File: config.mk
export PLATFORM = asap7
export DESIGN_NAME = spi_avalon_ctrl
export DESIGN_NICKNAME = d
export VERILOG_FILES = /design/src/rtl/spi_ctrl_pkg.sv /design/src/rtl/spi_avalon_ctrl_fifo.sv /design/src/rtl/spi_avalon_ctrl.sv
export SDC_FILE = /design/constraint.sdc
export NUM_CORES = 1
export LEC_CHECK = 0
export ABC_AREA = 1
export BUFFER_PORTS_ARGS = -buffer_cell BUFx4_ASAP7_75t_R
export CAP_MARGIN = 20
export CORE_MARGIN = 3
export CORE_UTILIZATION = 30
export CORNER = BC
export CTS_BUF_LIST = BUFx8_ASAP7_75t_R
export DETAILED_ROUTE_END_ITERATION = 16
export SKIP_LAST_GASP = 1
export SYNTH_ARGS = -nofsm -noshare
export SYNTH_HDL_FRONTEND = slang
export SYNTH_HIERARCHICAL = 1
export SYNTH_MINIMUM_KEEP_SIZE = 0
export SYNTH_SLANG_ARGS = --single-unit
File: constraint.sdc
# times in ps, capacitances in fF
create_clock -name clk -period 240 [get_ports clk]
set_input_delay 12 -clock clk [delete_from_list [all_inputs] [get_ports clk]]
set_output_delay 12 -clock clk [all_outputs]
set_load 10 [all_outputs]
File: src/rtl/spi_ctrl_pkg.sv
// Shared constants for the Avalon-MM SPI front-end: register map, bit
// positions and sequencer state encoding.
package spi_ctrl_pkg;

    localparam logic [1:0] ADDR_TX     = 2'd0;
    localparam logic [1:0] ADDR_RX     = 2'd1;
    localparam logic [1:0] ADDR_STATUS = 2'd2;
    localparam logic [1:0] ADDR_CTRL   = 2'd3;

    localparam int ST_TX_EMPTY = 16;
    localparam int ST_TX_FULL  = 17;
    localparam int ST_RX_EMPTY = 18;
    localparam int ST_RX_FULL  = 19;
    localparam int ST_BUSY     = 20;
    localparam int ST_TX_OVF   = 24;
    localparam int ST_RX_UNF   = 25;

    localparam int CT_EN     = 8;
    localparam int CT_IE_RX  = 9;
    localparam int CT_IE_TXE = 10;

    // Cycles spent in WAITB without Busy before the word is abandoned
    localparam logic [2:0] WAITB_TIMEOUT = 3'd4;

    typedef enum logic [2:0] {
        S_IDLE  = 3'd0,
        S_LOAD  = 3'd1,
        S_WAITB = 3'd2,
        S_XFER  = 3'd3,
        S_CAPT  = 3'd4
    } seq_state_t;

endpackage

File: src/rtl/spi_avalon_ctrl_fifo.sv
// Synchronous FIFO with occupancy count; full/empty derive from the count.
module sync_fifo #(
    parameter int DEPTH = 8,
    parameter int AW    = 3,
    parameter int W     = 32
) (
    input  logic         clk,
    input  logic         rstn,
    input  logic         push,
    input  logic         pop,
    input  logic [W-1:0] wdata,
    output logic [W-1:0] rdata,
    output logic [AW:0]  count,
    output logic         empty,
    output logic         full
);
    localparam logic [AW:0]   DEPTH_C = (AW+1)'(DEPTH);
    localparam logic [AW-1:0] PTR_ONE = AW'(1);
    localparam logic [AW:0]   CNT_ONE = (AW+1)'(1);

    logic [W-1:0]  mem_r [DEPTH];
    logic [AW-1:0] wr_ptr_r;
    logic [AW-1:0] rd_ptr_r;
    logic [AW:0]   count_r;
    logic          do_push_s;
    logic          do_pop_s;

    assign empty     = (count_r == {(AW+1){1'b0}});
    assign full      = (count_r == DEPTH_C);
    assign count     = count_r;
    assign rdata     = mem_r[rd_ptr_r];
    assign do_push_s = push & ~full;
    assign do_pop_s  = pop & ~empty;

    // Storage array, written only on an accepted push
    always_ff @(posedge clk) begin
        if (do_push_s) begin
            mem_r[wr_ptr_r] <= wdata;
        end
    end

    // Pointers and occupancy; pointers wrap naturally at 2**AW
    always_ff @(posedge clk or negedge rstn) begin
        if (!rstn) begin
            wr_ptr_r <= {AW{1'b0}};
            rd_ptr_r <= {AW{1'b0}};
            count_r  <= {(AW+1){1'b0}};
        end else begin
            if (do_push_s) wr_ptr_r <= wr_ptr_r + PTR_ONE;
            if (do_pop_s)  rd_ptr_r <= rd_ptr_r + PTR_ONE;
            case ({do_push_s, do_pop_s})
                2'b10:   count_r <= count_r + CNT_ONE;
                2'b01:   count_r <= count_r - CNT_ONE;
                default: count_r <= count_r;
            endcase
        end
    end

endmodule

File: src/rtl/spi_avalon_ctrl.sv
// Avalon-MM slave that queues 32-bit SPI words, sequences the SPI master one
// word at a time and collects received words for the CPU.
module spi_avalon_ctrl
    import spi_ctrl_pkg::*;
#(
    parameter int         DEPTH   = 8,
    parameter int         AW      = 3,
    parameter logic [7:0] DIV_RST = 8'h04
) (
    input  logic        clk,
    input  logic        rstn,
    input  logic [1:0]  avs_address,
    input  logic        avs_write,
    input  logic [31:0] avs_writedata,
    input  logic        avs_read,
    output logic [31:0] avs_readdata,
    output logic        irq,
    output logic        spi_start,
    output logic [31:0] spi_data_in,
    output logic [7:0]  spi_clock_div,
    input  logic        spi_busy,
    input  logic [31:0] spi_data_out
);
    localparam logic [AW+1:0] DEPTH_W = (AW+2)'(DEPTH);

    seq_state_t  state_r, state_next_s;
    logic [2:0]  wcnt_r;
    logic [7:0]  div_r;
    logic        en_r, ie_rx_r, ie_txe_r;
    logic        tx_ovf_r, rx_unf_r;

    logic        wr_tx_s, wr_status_s, wr_ctrl_s, rd_rx_s;
    logic        go_load_s, rx_push_s, inflight_s, room_s;
    logic [31:0] tx_rdata_s, rx_rdata_s, status_s, ctrl_s, rd_mux_s;
    logic [AW:0] tx_count_s, rx_count_s;
    logic        tx_empty_s, tx_full_s, rx_empty_s, rx_full_s;

    assign wr_tx_s     = avs_write && (avs_address == ADDR_TX);
    assign wr_status_s = avs_write && (avs_address == ADDR_STATUS);
    assign wr_ctrl_s   = avs_write && (avs_address == ADDR_CTRL);
    assign rd_rx_s     = avs_read  && (avs_address == ADDR_RX);

    sync_fifo #(.DEPTH(DEPTH), .AW(AW), .W(32)) u_tx_fifo (
        .clk(clk), .rstn(rstn), .push(wr_tx_s), .pop(go_load_s),
        .wdata(avs_writedata), .rdata(tx_rdata_s), .count(tx_count_s),
        .empty(tx_empty_s), .full(tx_full_s)
    );

    sync_fifo #(.DEPTH(DEPTH), .AW(AW), .W(32)) u_rx_fifo (
        .clk(clk), .rstn(rstn), .push(rx_push_s), .pop(rd_rx_s),
        .wdata(spi_data_out), .rdata(rx_rdata_s), .count(rx_count_s),
        .empty(rx_empty_s), .full(rx_full_s)
    );

    // A word is only launched when its RX slot is already guaranteed
    assign inflight_s = (state_r != S_IDLE);
    assign room_s = (({1'b0, rx_count_s} + {{(AW+1){1'b0}}, inflight_s}) < DEPTH_W);

    // Sequencer next-state and per-state strobes
    always_comb begin
        state_next_s = state_r;
        go_load_s    = 1'b0;
        rx_push_s    = 1'b0;
        case (state_r)
            S_IDLE: begin
                if (en_r && !tx_empty_s && room_s) begin
                    state_next_s = S_LOAD;
                    go_load_s    = 1'b1;
                end else begin
                    state_next_s = S_IDLE;
                end
            end
            S_LOAD: state_next_s = S_WAITB;
            S_WAITB: begin
                if (spi_busy) begin
                    state_next_s = S_XFER;
                end else if (wcnt_r == (WAITB_TIMEOUT - 3'd1)) begin
                    state_next_s = S_IDLE;
                end else begin
                    state_next_s = S_WAITB;
                end
            end
            S_XFER: begin
                if (!spi_busy) begin
                    state_next_s = S_CAPT;
                end else begin
                    state_next_s = S_XFER;
                end
            end
            S_CAPT: begin
                rx_push_s    = 1'b1;
                state_next_s = S_IDLE;
            end
            default: state_next_s = S_IDLE;
        endcase
    end

    // Sequencer state, WAITB timer and SPI master drive
    always_ff @(posedge clk or negedge rstn) begin
        if (!rstn) begin
            state_r       <= S_IDLE;
            wcnt_r        <= 3'd0;
            spi_start     <= 1'b0;
            spi_data_in   <= 32'd0;
            spi_clock_div <= DIV_RST;
        end else begin
            state_r   <= state_next_s;
            wcnt_r    <= (state_r == S_WAITB) ? (wcnt_r + 3'd1) : 3'd0;
            // Start is registered so it coincides with the LOAD cycle
            spi_start <= go_load_s;
            if (go_load_s) begin
                spi_data_in   <= tx_rdata_s;
                spi_clock_div <= div_r;
            end
        end
    end

    // Control register and sticky error flags (a new error wins over W1C)
    always_ff @(posedge clk or negedge rstn) begin
        if (!rstn) begin
            div_r    <= DIV_RST;
            en_r     <= 1'b0;
            ie_rx_r  <= 1'b0;
            ie_txe_r <= 1'b0;
            tx_ovf_r <= 1'b0;
            rx_unf_r <= 1'b0;
        end else begin
            if (wr_ctrl_s) begin
                div_r    <= avs_writedata[7:0];
                en_r     <= avs_writedata[CT_EN];
                ie_rx_r  <= avs_writedata[CT_IE_RX];
                ie_txe_r <= avs_writedata[CT_IE_TXE];
            end
            if (wr_tx_s && tx_full_s) begin
                tx_ovf_r <= 1'b1;
            end else if (wr_status_s && avs_writedata[ST_TX_OVF]) begin
                tx_ovf_r <= 1'b0;
            end
            if (rd_rx_s && rx_empty_s) begin
                rx_unf_r <= 1'b1;
            end else if (wr_status_s && avs_writedata[ST_RX_UNF]) begin
                rx_unf_r <= 1'b0;
            end
        end
    end

    // Readback words assembled from current (pre-write) register values
    always_comb begin
        status_s = 32'd0;
        status_s[7:0]       = 8'(tx_count_s);
        status_s[15:8]      = 8'(rx_count_s);
        status_s[ST_TX_EMPTY] = tx_empty_s;
        status_s[ST_TX_FULL]  = tx_full_s;
        status_s[ST_RX_EMPTY] = rx_empty_s;
        status_s[ST_RX_FULL]  = rx_full_s;
        status_s[ST_BUSY]     = inflight_s;
        status_s[ST_TX_OVF]   = tx_ovf_r;
        status_s[ST_RX_UNF]   = rx_unf_r;
        ctrl_s = 32'd0;
        ctrl_s[7:0]        = div_r;
        ctrl_s[CT_EN]      = en_r;
        ctrl_s[CT_IE_RX]   = ie_rx_r;
        ctrl_s[CT_IE_TXE]  = ie_txe_r;
        case (avs_address)
            ADDR_RX:     rd_mux_s = rx_empty_s ? 32'd0 : rx_rdata_s;
            ADDR_STATUS: rd_mux_s = status_s;
            ADDR_CTRL:   rd_mux_s = ctrl_s;
            default:     rd_mux_s = 32'd0;
        endcase
    end

    // Registered read data and level interrupt
    always_ff @(posedge clk or negedge rstn) begin
        if (!rstn) begin
            avs_readdata <= 32'd0;
            irq          <= 1'b0;
        end else begin
            if (avs_read) avs_readdata <= rd_mux_s;
            irq <= (ie_rx_r & ~rx_empty_s) | (ie_txe_r & tx_empty_s & ~inflight_s);
        end
    end

endmodule

==> results.yml, run 1 <==
status:
  outcome: "complete, no violations"
min_path:
  hold_start: "spi_data_out[24]"
  hold_depth: 5
  whs_endpoint: "u_rx_fifo/mem_r[7][24]"
  hold_class: "input port to flop"
drt:
  wl_m4_um: 946
  avgViaCountPerCell: 7.12
  wl_per_cell_um: 2.50
  dr_wl_m3_mm: 4.77
  ant_nets: 0
  drtIter0Drc: 430
  via_count: 30900
  wl_m2_mm: 4.86
  firstDrtPassIters: 4
  drc_errors: 0
  drt_wl_total_mm: 10.8
yosys:
  synth_fa_ha_area_share_pct: 0.0912
  ys_seq_area_share_pct: 42.9
  synthDistinctLibCells: 34
  synth.top_cell.area_share_pct: 33.3
  synth_cells: 3404
  synth_comb_area_leader: "compound AO/OA/AOI/OAI gates"
  post_synth_and_or_nand_nor_area_fraction_pct: 14.4
  synthesis.area_um2: 448
  syn_area_per_cell_um2: 0.132
  synth_compound_area_share_pct: 32.5
  ys_warn_count: 34
  yosys_register_bits: 625
  synthTopCellsByArea: "DFFHQNx1 (33%), OAI21x1 (16%), AO21x1 (9.7%)"
  synth_area_leader_cell: "DFFHQNx1"
  synthXorXnorAreaFrac_pct: 0.537
global_routing:
  grt_max_degree: 43
  grt_pass1_vias: 27300
  grt_overflow: 0
  grt_pass1_wl_mm: 16.1
  grt_use_total_pct: 6.36
layout:
  multi_input_area_um2: 213
  num_antenna_cells: 0
  final_util_pct: 34.7
  area_growth_pct: 14.4
  layoutNonFillerInstCount: 4333
  ff_latch_area_um2: 192
  drive_gt1_share_pct: 20.7
  final_nets: 3993
  fillCellCount: 6888
floorplan:
  core-area_um2: 1480
  die_x_um: 44.6
  die-area_um2: 1990
  initial_core_util_pct: 30.3
  die_h_um: 44.6
  io_pins: 145
  fp-row-count: 142
timing:
  report.final.slew_viol_count: 0
  setup-tns-final_ps: 0
  hold_viol_final: 0
  min_period_over_period_pct: 99.8
  whs_ps: 8.12
  skew_ps: 6.10
  rsz0062_at_grt: "true"
  setup_viol: 0
  period_minus_slack_ps: 239
  fmax_mhz: 4180
  relSlewSlack_pct: 52.0
  worst_pin_slew_ps: 154
cts:
  insertion_delay_ps: 72
  clockBufferDepth: 3
  root_buffer: "BUFx8"
  cts.clk_slew.worst_paths_ps: 13
  tritoncts: "built"
  h-tree-depth: 3
  cts.sinks: 625
  numCtsBuffers: 74
power:
  power_density_nw_per_um2: 39200
  peakVddDrop_mv: 10.5
  cellLeakagePower_nw: 287
  total_power_mw: 20.1
place:
  portBuffers: 144
  hpwl_mm: 7.32
  placed_cells: 3925
  place.gp.congestion: 0.548
critical_path:
  critPathArrivalTime_ps: 297
  crit_chain: "BUFx3 > INVx3 > NAND2x1 > OAI21x1 > NOR2x2 > BUFx3 > NAND2x2 > BUFx6f > NAND2x1 > OAI21x1"
  cp_slowest_stage_delay_ps: 45
  cp-start-kind: "flop"
  rr_startpoint: "u_tx_fifo/count[3]"
  rr_endpoint: "u_tx_fifo/mem_r[2][7]"
  reg2regPathDepth: 10
  r2r_slack_ps: 0.5
  cp_top_family: "buffers and inverters"
  worstPathMaxFanout: 32
  critical_path.endpoint_type: "flop"
  crit_required_ps: 297
  critPathKind: "flop to flop"
  path_buf_inv: 4
  slowest_stage: "DFFASRHQNx1"
run:
  maxCapViolCount: 0
==> cells in the mapped netlist <==
cell type,number
NOR2x2,4
INVx3,2
OA21x2,94
NAND2x2,13
TIEHIx1,3
BUFx6f,15
BUFx3,62
NAND3x1,47
BUFx5,1
DFFASRHQNx1,113
AOI22x1,24
AO22x1,23
FAx1,2
AND2x2,9
AND3x1,11
DFFHQNx1,512
INVx2,3
NOR3x2,1
BUFx4f,11
AND4x1,10
BUFx2,145
NOR2x1,90
XOR2x2,13
AOI221x1,48
AOI21x1,35
AND2x4,1
INVx1,499
NOR3x1,3
OAI21x1,617
NAND2x1,487
OR2x2,2
XNOR2x2,2
AO21x1,498
BUFx12f,4
==> logic make-up after synthesis <==
logic type | Yosys count
flops | 625
compound gates | 1339
fa+ha+maj | 2
other cells | 3
xor+xnor | 15
simple gates | 678
buf+inv | 742
==> flip-flops by register name, summed over array words and instances, names as in the netlist, 4 cells and up <==
signal	cells
u_rx_fifo/count	4
u_tx_fifo/count	4
u_rx_fifo/mem_r	256
spi_clock_div	8
u_tx_fifo/mem_r	256
div_r	8
spi_data_in	32
avs_readdata	32
==> area by class of cell <==
type	count	share of cell area [%]
clock buffers	86	2.94
well taps	356	2.03
flip-flops and latches	625	37.5
multi-input cells	2034	41.6
clock inverters	47	0.478
repair buffers	568	10.2
tie cells	113	0.965
inverters	504	4.33
==> worst reg2reg max path, stage by stage (launching register included) <==
cell	delay (ps)
DFFASRHQNx1	45
BUFx3	20
INVx3	8
NAND2x1	10
OAI21x1	24
NOR2x2	24
BUFx3	20
NAND2x2	12
BUFx6f	29
NAND2x1	24
OAI21x1	8
==> power by group <==
part / switching, mW / internal, mW
clock: 1.48 / 1.67
combinational: 5.92 / 3.94
sequential: 0.672 / 6.42
total: 8.07 / 12.0
==> stage by stage <==
step           worst slack [ps]  instance area (um^2)
6_report                  0.511                   512
5_1_grt                   -5.98                   512
4_1_cts                   0.529                   509
3_5_place_dp               6.06                   473
3_3_place_gp               6.52                   473
2_1_floorplan             -28.2                   453
==> metal layers <==
layer | vias up | share of wire (%) | track usage (%)
M1 | 12000 | - | -
M2 | 17300 | 45 | 16.4
M3 | 1349 | 44 | 11.6
M4 | 187 | 8.7 | 1.66
M5 | 0 | 2.3 | 1.32
M6 | 0 | 0 | 0
M7 | - | 0 | 0
==> worst max path at each step <==
stage	start	to	slack, ps	cells past startpoint
6_report	u_tx_fifo/count[3]	u_tx_fifo/mem_r[2][7]	0.5	10
5_1_grt	u_tx_fifo/count[3]	u_tx_fifo/mem_r[2][4]	-6	10
4_1_cts	u_tx_fifo/count[3]	u_tx_fifo/mem_r[1][25]	0.5	10
3_5_place_dp	u_tx_fifo/count[3]	u_tx_fifo/mem_r[1][25]	6	10
3_3_place_gp	u_tx_fifo/count[3]	u_tx_fifo/mem_r[1][26]	7	10
2_1_floorplan	u_tx_fifo/count[3]	u_tx_fifo/count[2]	-28	11
==> cells in the final DEF (no fill, tap or decap), drive strengths merged, types with 24 or more instances in the layout <==
master and count:
INV 551, AOI221 48, OAI21 617, AOI21 35
NAND2 500, DFFHQN 512, BUF 654, NOR2 94
OA21 94, TIEHI 113, AOI22 24, AO21 498
NAND3 47, DFFASRHQN 113
==> what timing repair did <==
| item | 4_1_cts | 5_1_grt |
|---|---|---|
| endpoints found under the setup margin | 1 | 52 |
| pin swaps | 0 | 10 |
| setup buffers | 1 | 22 |
| gates resized for setup | 0 | 21 |
| hold buffers | 251 | 0 |
| hold endpoints to repair | 629 | 0 |
| gates cloned | 0 | 1 |
(Power assumes the default switching activity.)
==> run 2, diff against run 1 <==
- RECOVER_POWER: not set -> 100
==> run 2 against run 1 <==
  * Non-clock buffer count unchanged
  * Die area unchanged
  * Wire length about the same
  * Sequential power about the same
  * Final cell count unchanged
  * Worst setup slack worse by 0.22 ps
  * Maximum frequency about the same
  * Combinational power about the same
  * Flip-flop and latch count unchanged
  * Register-to-register slack about the same
==> results.yml, run 2 (synthesis gave the netlist of run 1 again) <==
timing:
  hold_viol_final: 0
  min_period_over_period_pct: 99.9
  fmax_mhz: 4170
  setup_viol: 0
  report.final.slew_viol_count: 0
  skew_ps: 5.96
  rsz0062_at_grt: "true"
  setup-tns-final_ps: 0
  relSlewSlack_pct: 53.2
  whs_ps: 8.12
  layout_setup_ws_ps: 0.289
  period_minus_slack_ps: 240
  worst_pin_slew_ps: 150
drt:
  avgViaCountPerCell: 7.12
  drtIter0Drc: 428
  firstDrtPassIters: 4
  via_count: 30900
  ant_nets: 0
  wl_per_cell_um: 2.50
  drt_wl_total_mm: 10.8
  drc_errors: 0
cts:
  h-tree-depth: 3
  root_buffer: "BUFx8"
  cts.sinks: 625
  tritoncts: "built"
  cts.clk_slew.worst_paths_ps: 13
  numCtsBuffers: 74
  insertion_delay_ps: 72
  clockBufferDepth: 3
critical_path:
  cp_slowest_stage_delay_ps: 45
  cp_top_family: "buffers and inverters"
  cp-start-kind: "flop"
  rr_startpoint: "u_tx_fifo/count[3]"
  worstPathMaxFanout: 32
  path_buf_inv: 4
  crit_chain: "BUFx3 > INVx3 > NAND2x1 > OAI21x1 > NOR2x2 > BUFx3 > NAND2x2 > BUFx6f > NAND2x1 > OAI21x1"
  critPathArrivalTime_ps: 297
  critPathKind: "flop to flop"
  slowest_stage: "DFFASRHQNx1"
  worstSetupStartpoint: "u_tx_fifo/count[3]"
  critical_path.endpoint_type: "flop"
  crit_required_ps: 297
power:
  power_density_nw_per_um2: 39200
  peakVddDrop_mv: 10.5
  cellLeakagePower_nw: 287
  total_power_mw: 20.1
global_routing:
  grt_max_degree: 43
  grt_overflow: 0
  grt_pass1_wl_mm: 16.1
  grt_use_total_pct: 6.36
  grt_pass1_vias: 27300
floorplan:
  core-area_um2: 1480
  fp-row-count: 142
  io_pins: 145
  die_x_um: 44.6
  die-area_um2: 1990
  die_h_um: 44.6
  initial_core_util_pct: 30.3
layout:
  layout_common_cells: "OAI21x1 (617), INVx1 (528), DFFHQNx1 (512)"
  area_growth_pct: 14.4
  final_common_cell: "OAI21x1"
  final_nets: 3993
  num_antenna_cells: 0
  drive_gt1_share_pct: 20.7
  layoutNonFillerInstCount: 4333
  reg_top3: "u_rx_fifo/mem_r x256, u_tx_fifo/mem_r x256"
place:
  placed_cells: 3925
  portBuffers: 144
  pre_cts_slack_ps: 6.06
  place.gp.congestion: 0.548
  hpwl_mm: 7.32
min_path:
  hold_class: "input port to flop"
  hold_start: "spi_data_out[24]"
run:
  maxCapViolCount: 0
status:
  outcome: "complete, no violations"
run 2: path summary, 6_finish.rpt:
kind / end / slack (ps) / depth (start not counted)
worst max register to register: u_tx_fifo/mem_r[2][7] / 0.3 / 10
worst min-delay path: u_rx_fifo/mem_r[7][24] / 8 / 5
min in group asynchronous: spi_clock_div[0] / 16 / 5
worst max-delay path: u_tx_fifo/mem_r[2][7] / 0.3 / 10
max in group asynchronous: avs_readdata[13] / 128 / 6
worst min register to register: spi_data_in[3] / 38 / 1
run 2: power breakdown:
part / switching, mW / internal [mW]
logic: 5.92 / 3.94
clock network: 1.48 / 1.67
registers: 0.672 / 6.42
run 2: layout make-up:
cell class	count	area (um^2)
Clock buffer	86	15.0
Tie cell	113	4.94
Sequential cell	625	192
Tap cell	356	10.4
Clock inverter	47	2.45
Fill cell	6888	966
Timing Repair Buffer	568	51.9
Inverter	504	22.2
Multi-Input combinational cell	2034	213
run 2: per-layer routing:
layer,part of all wire (%),wire length [um],global-route usage (%)
M2,45,4860,16.4
M3,44,4760,11.6
M4,8.7,945,1.66
M5,2.3,246,1.32
M6,0,0,0
M7,0,0,0
run 2: through the flow:
step                util [%]  cell area [um^2]
floorplan                  -               453
global placement        32.0               473
detailed placement      32.0               473
CTS                     34.4               509
global route            34.6               512
finish                  34.6               512
run 2: worst min-delay path, delay by kind of cell:
kind	cells	cell delay [ps]
buffers and inverters	4	68
AO/OA/AOI/OAI	1	9
run 2: timing repair:
action,CTS,global route
resized for setup,0,21
pin swaps,0,10
endpoints found under the hold margin,629,0
setup endpoints to repair,1,52
setup buffers,1,22
cloned,0,1
hold buffers,251,0
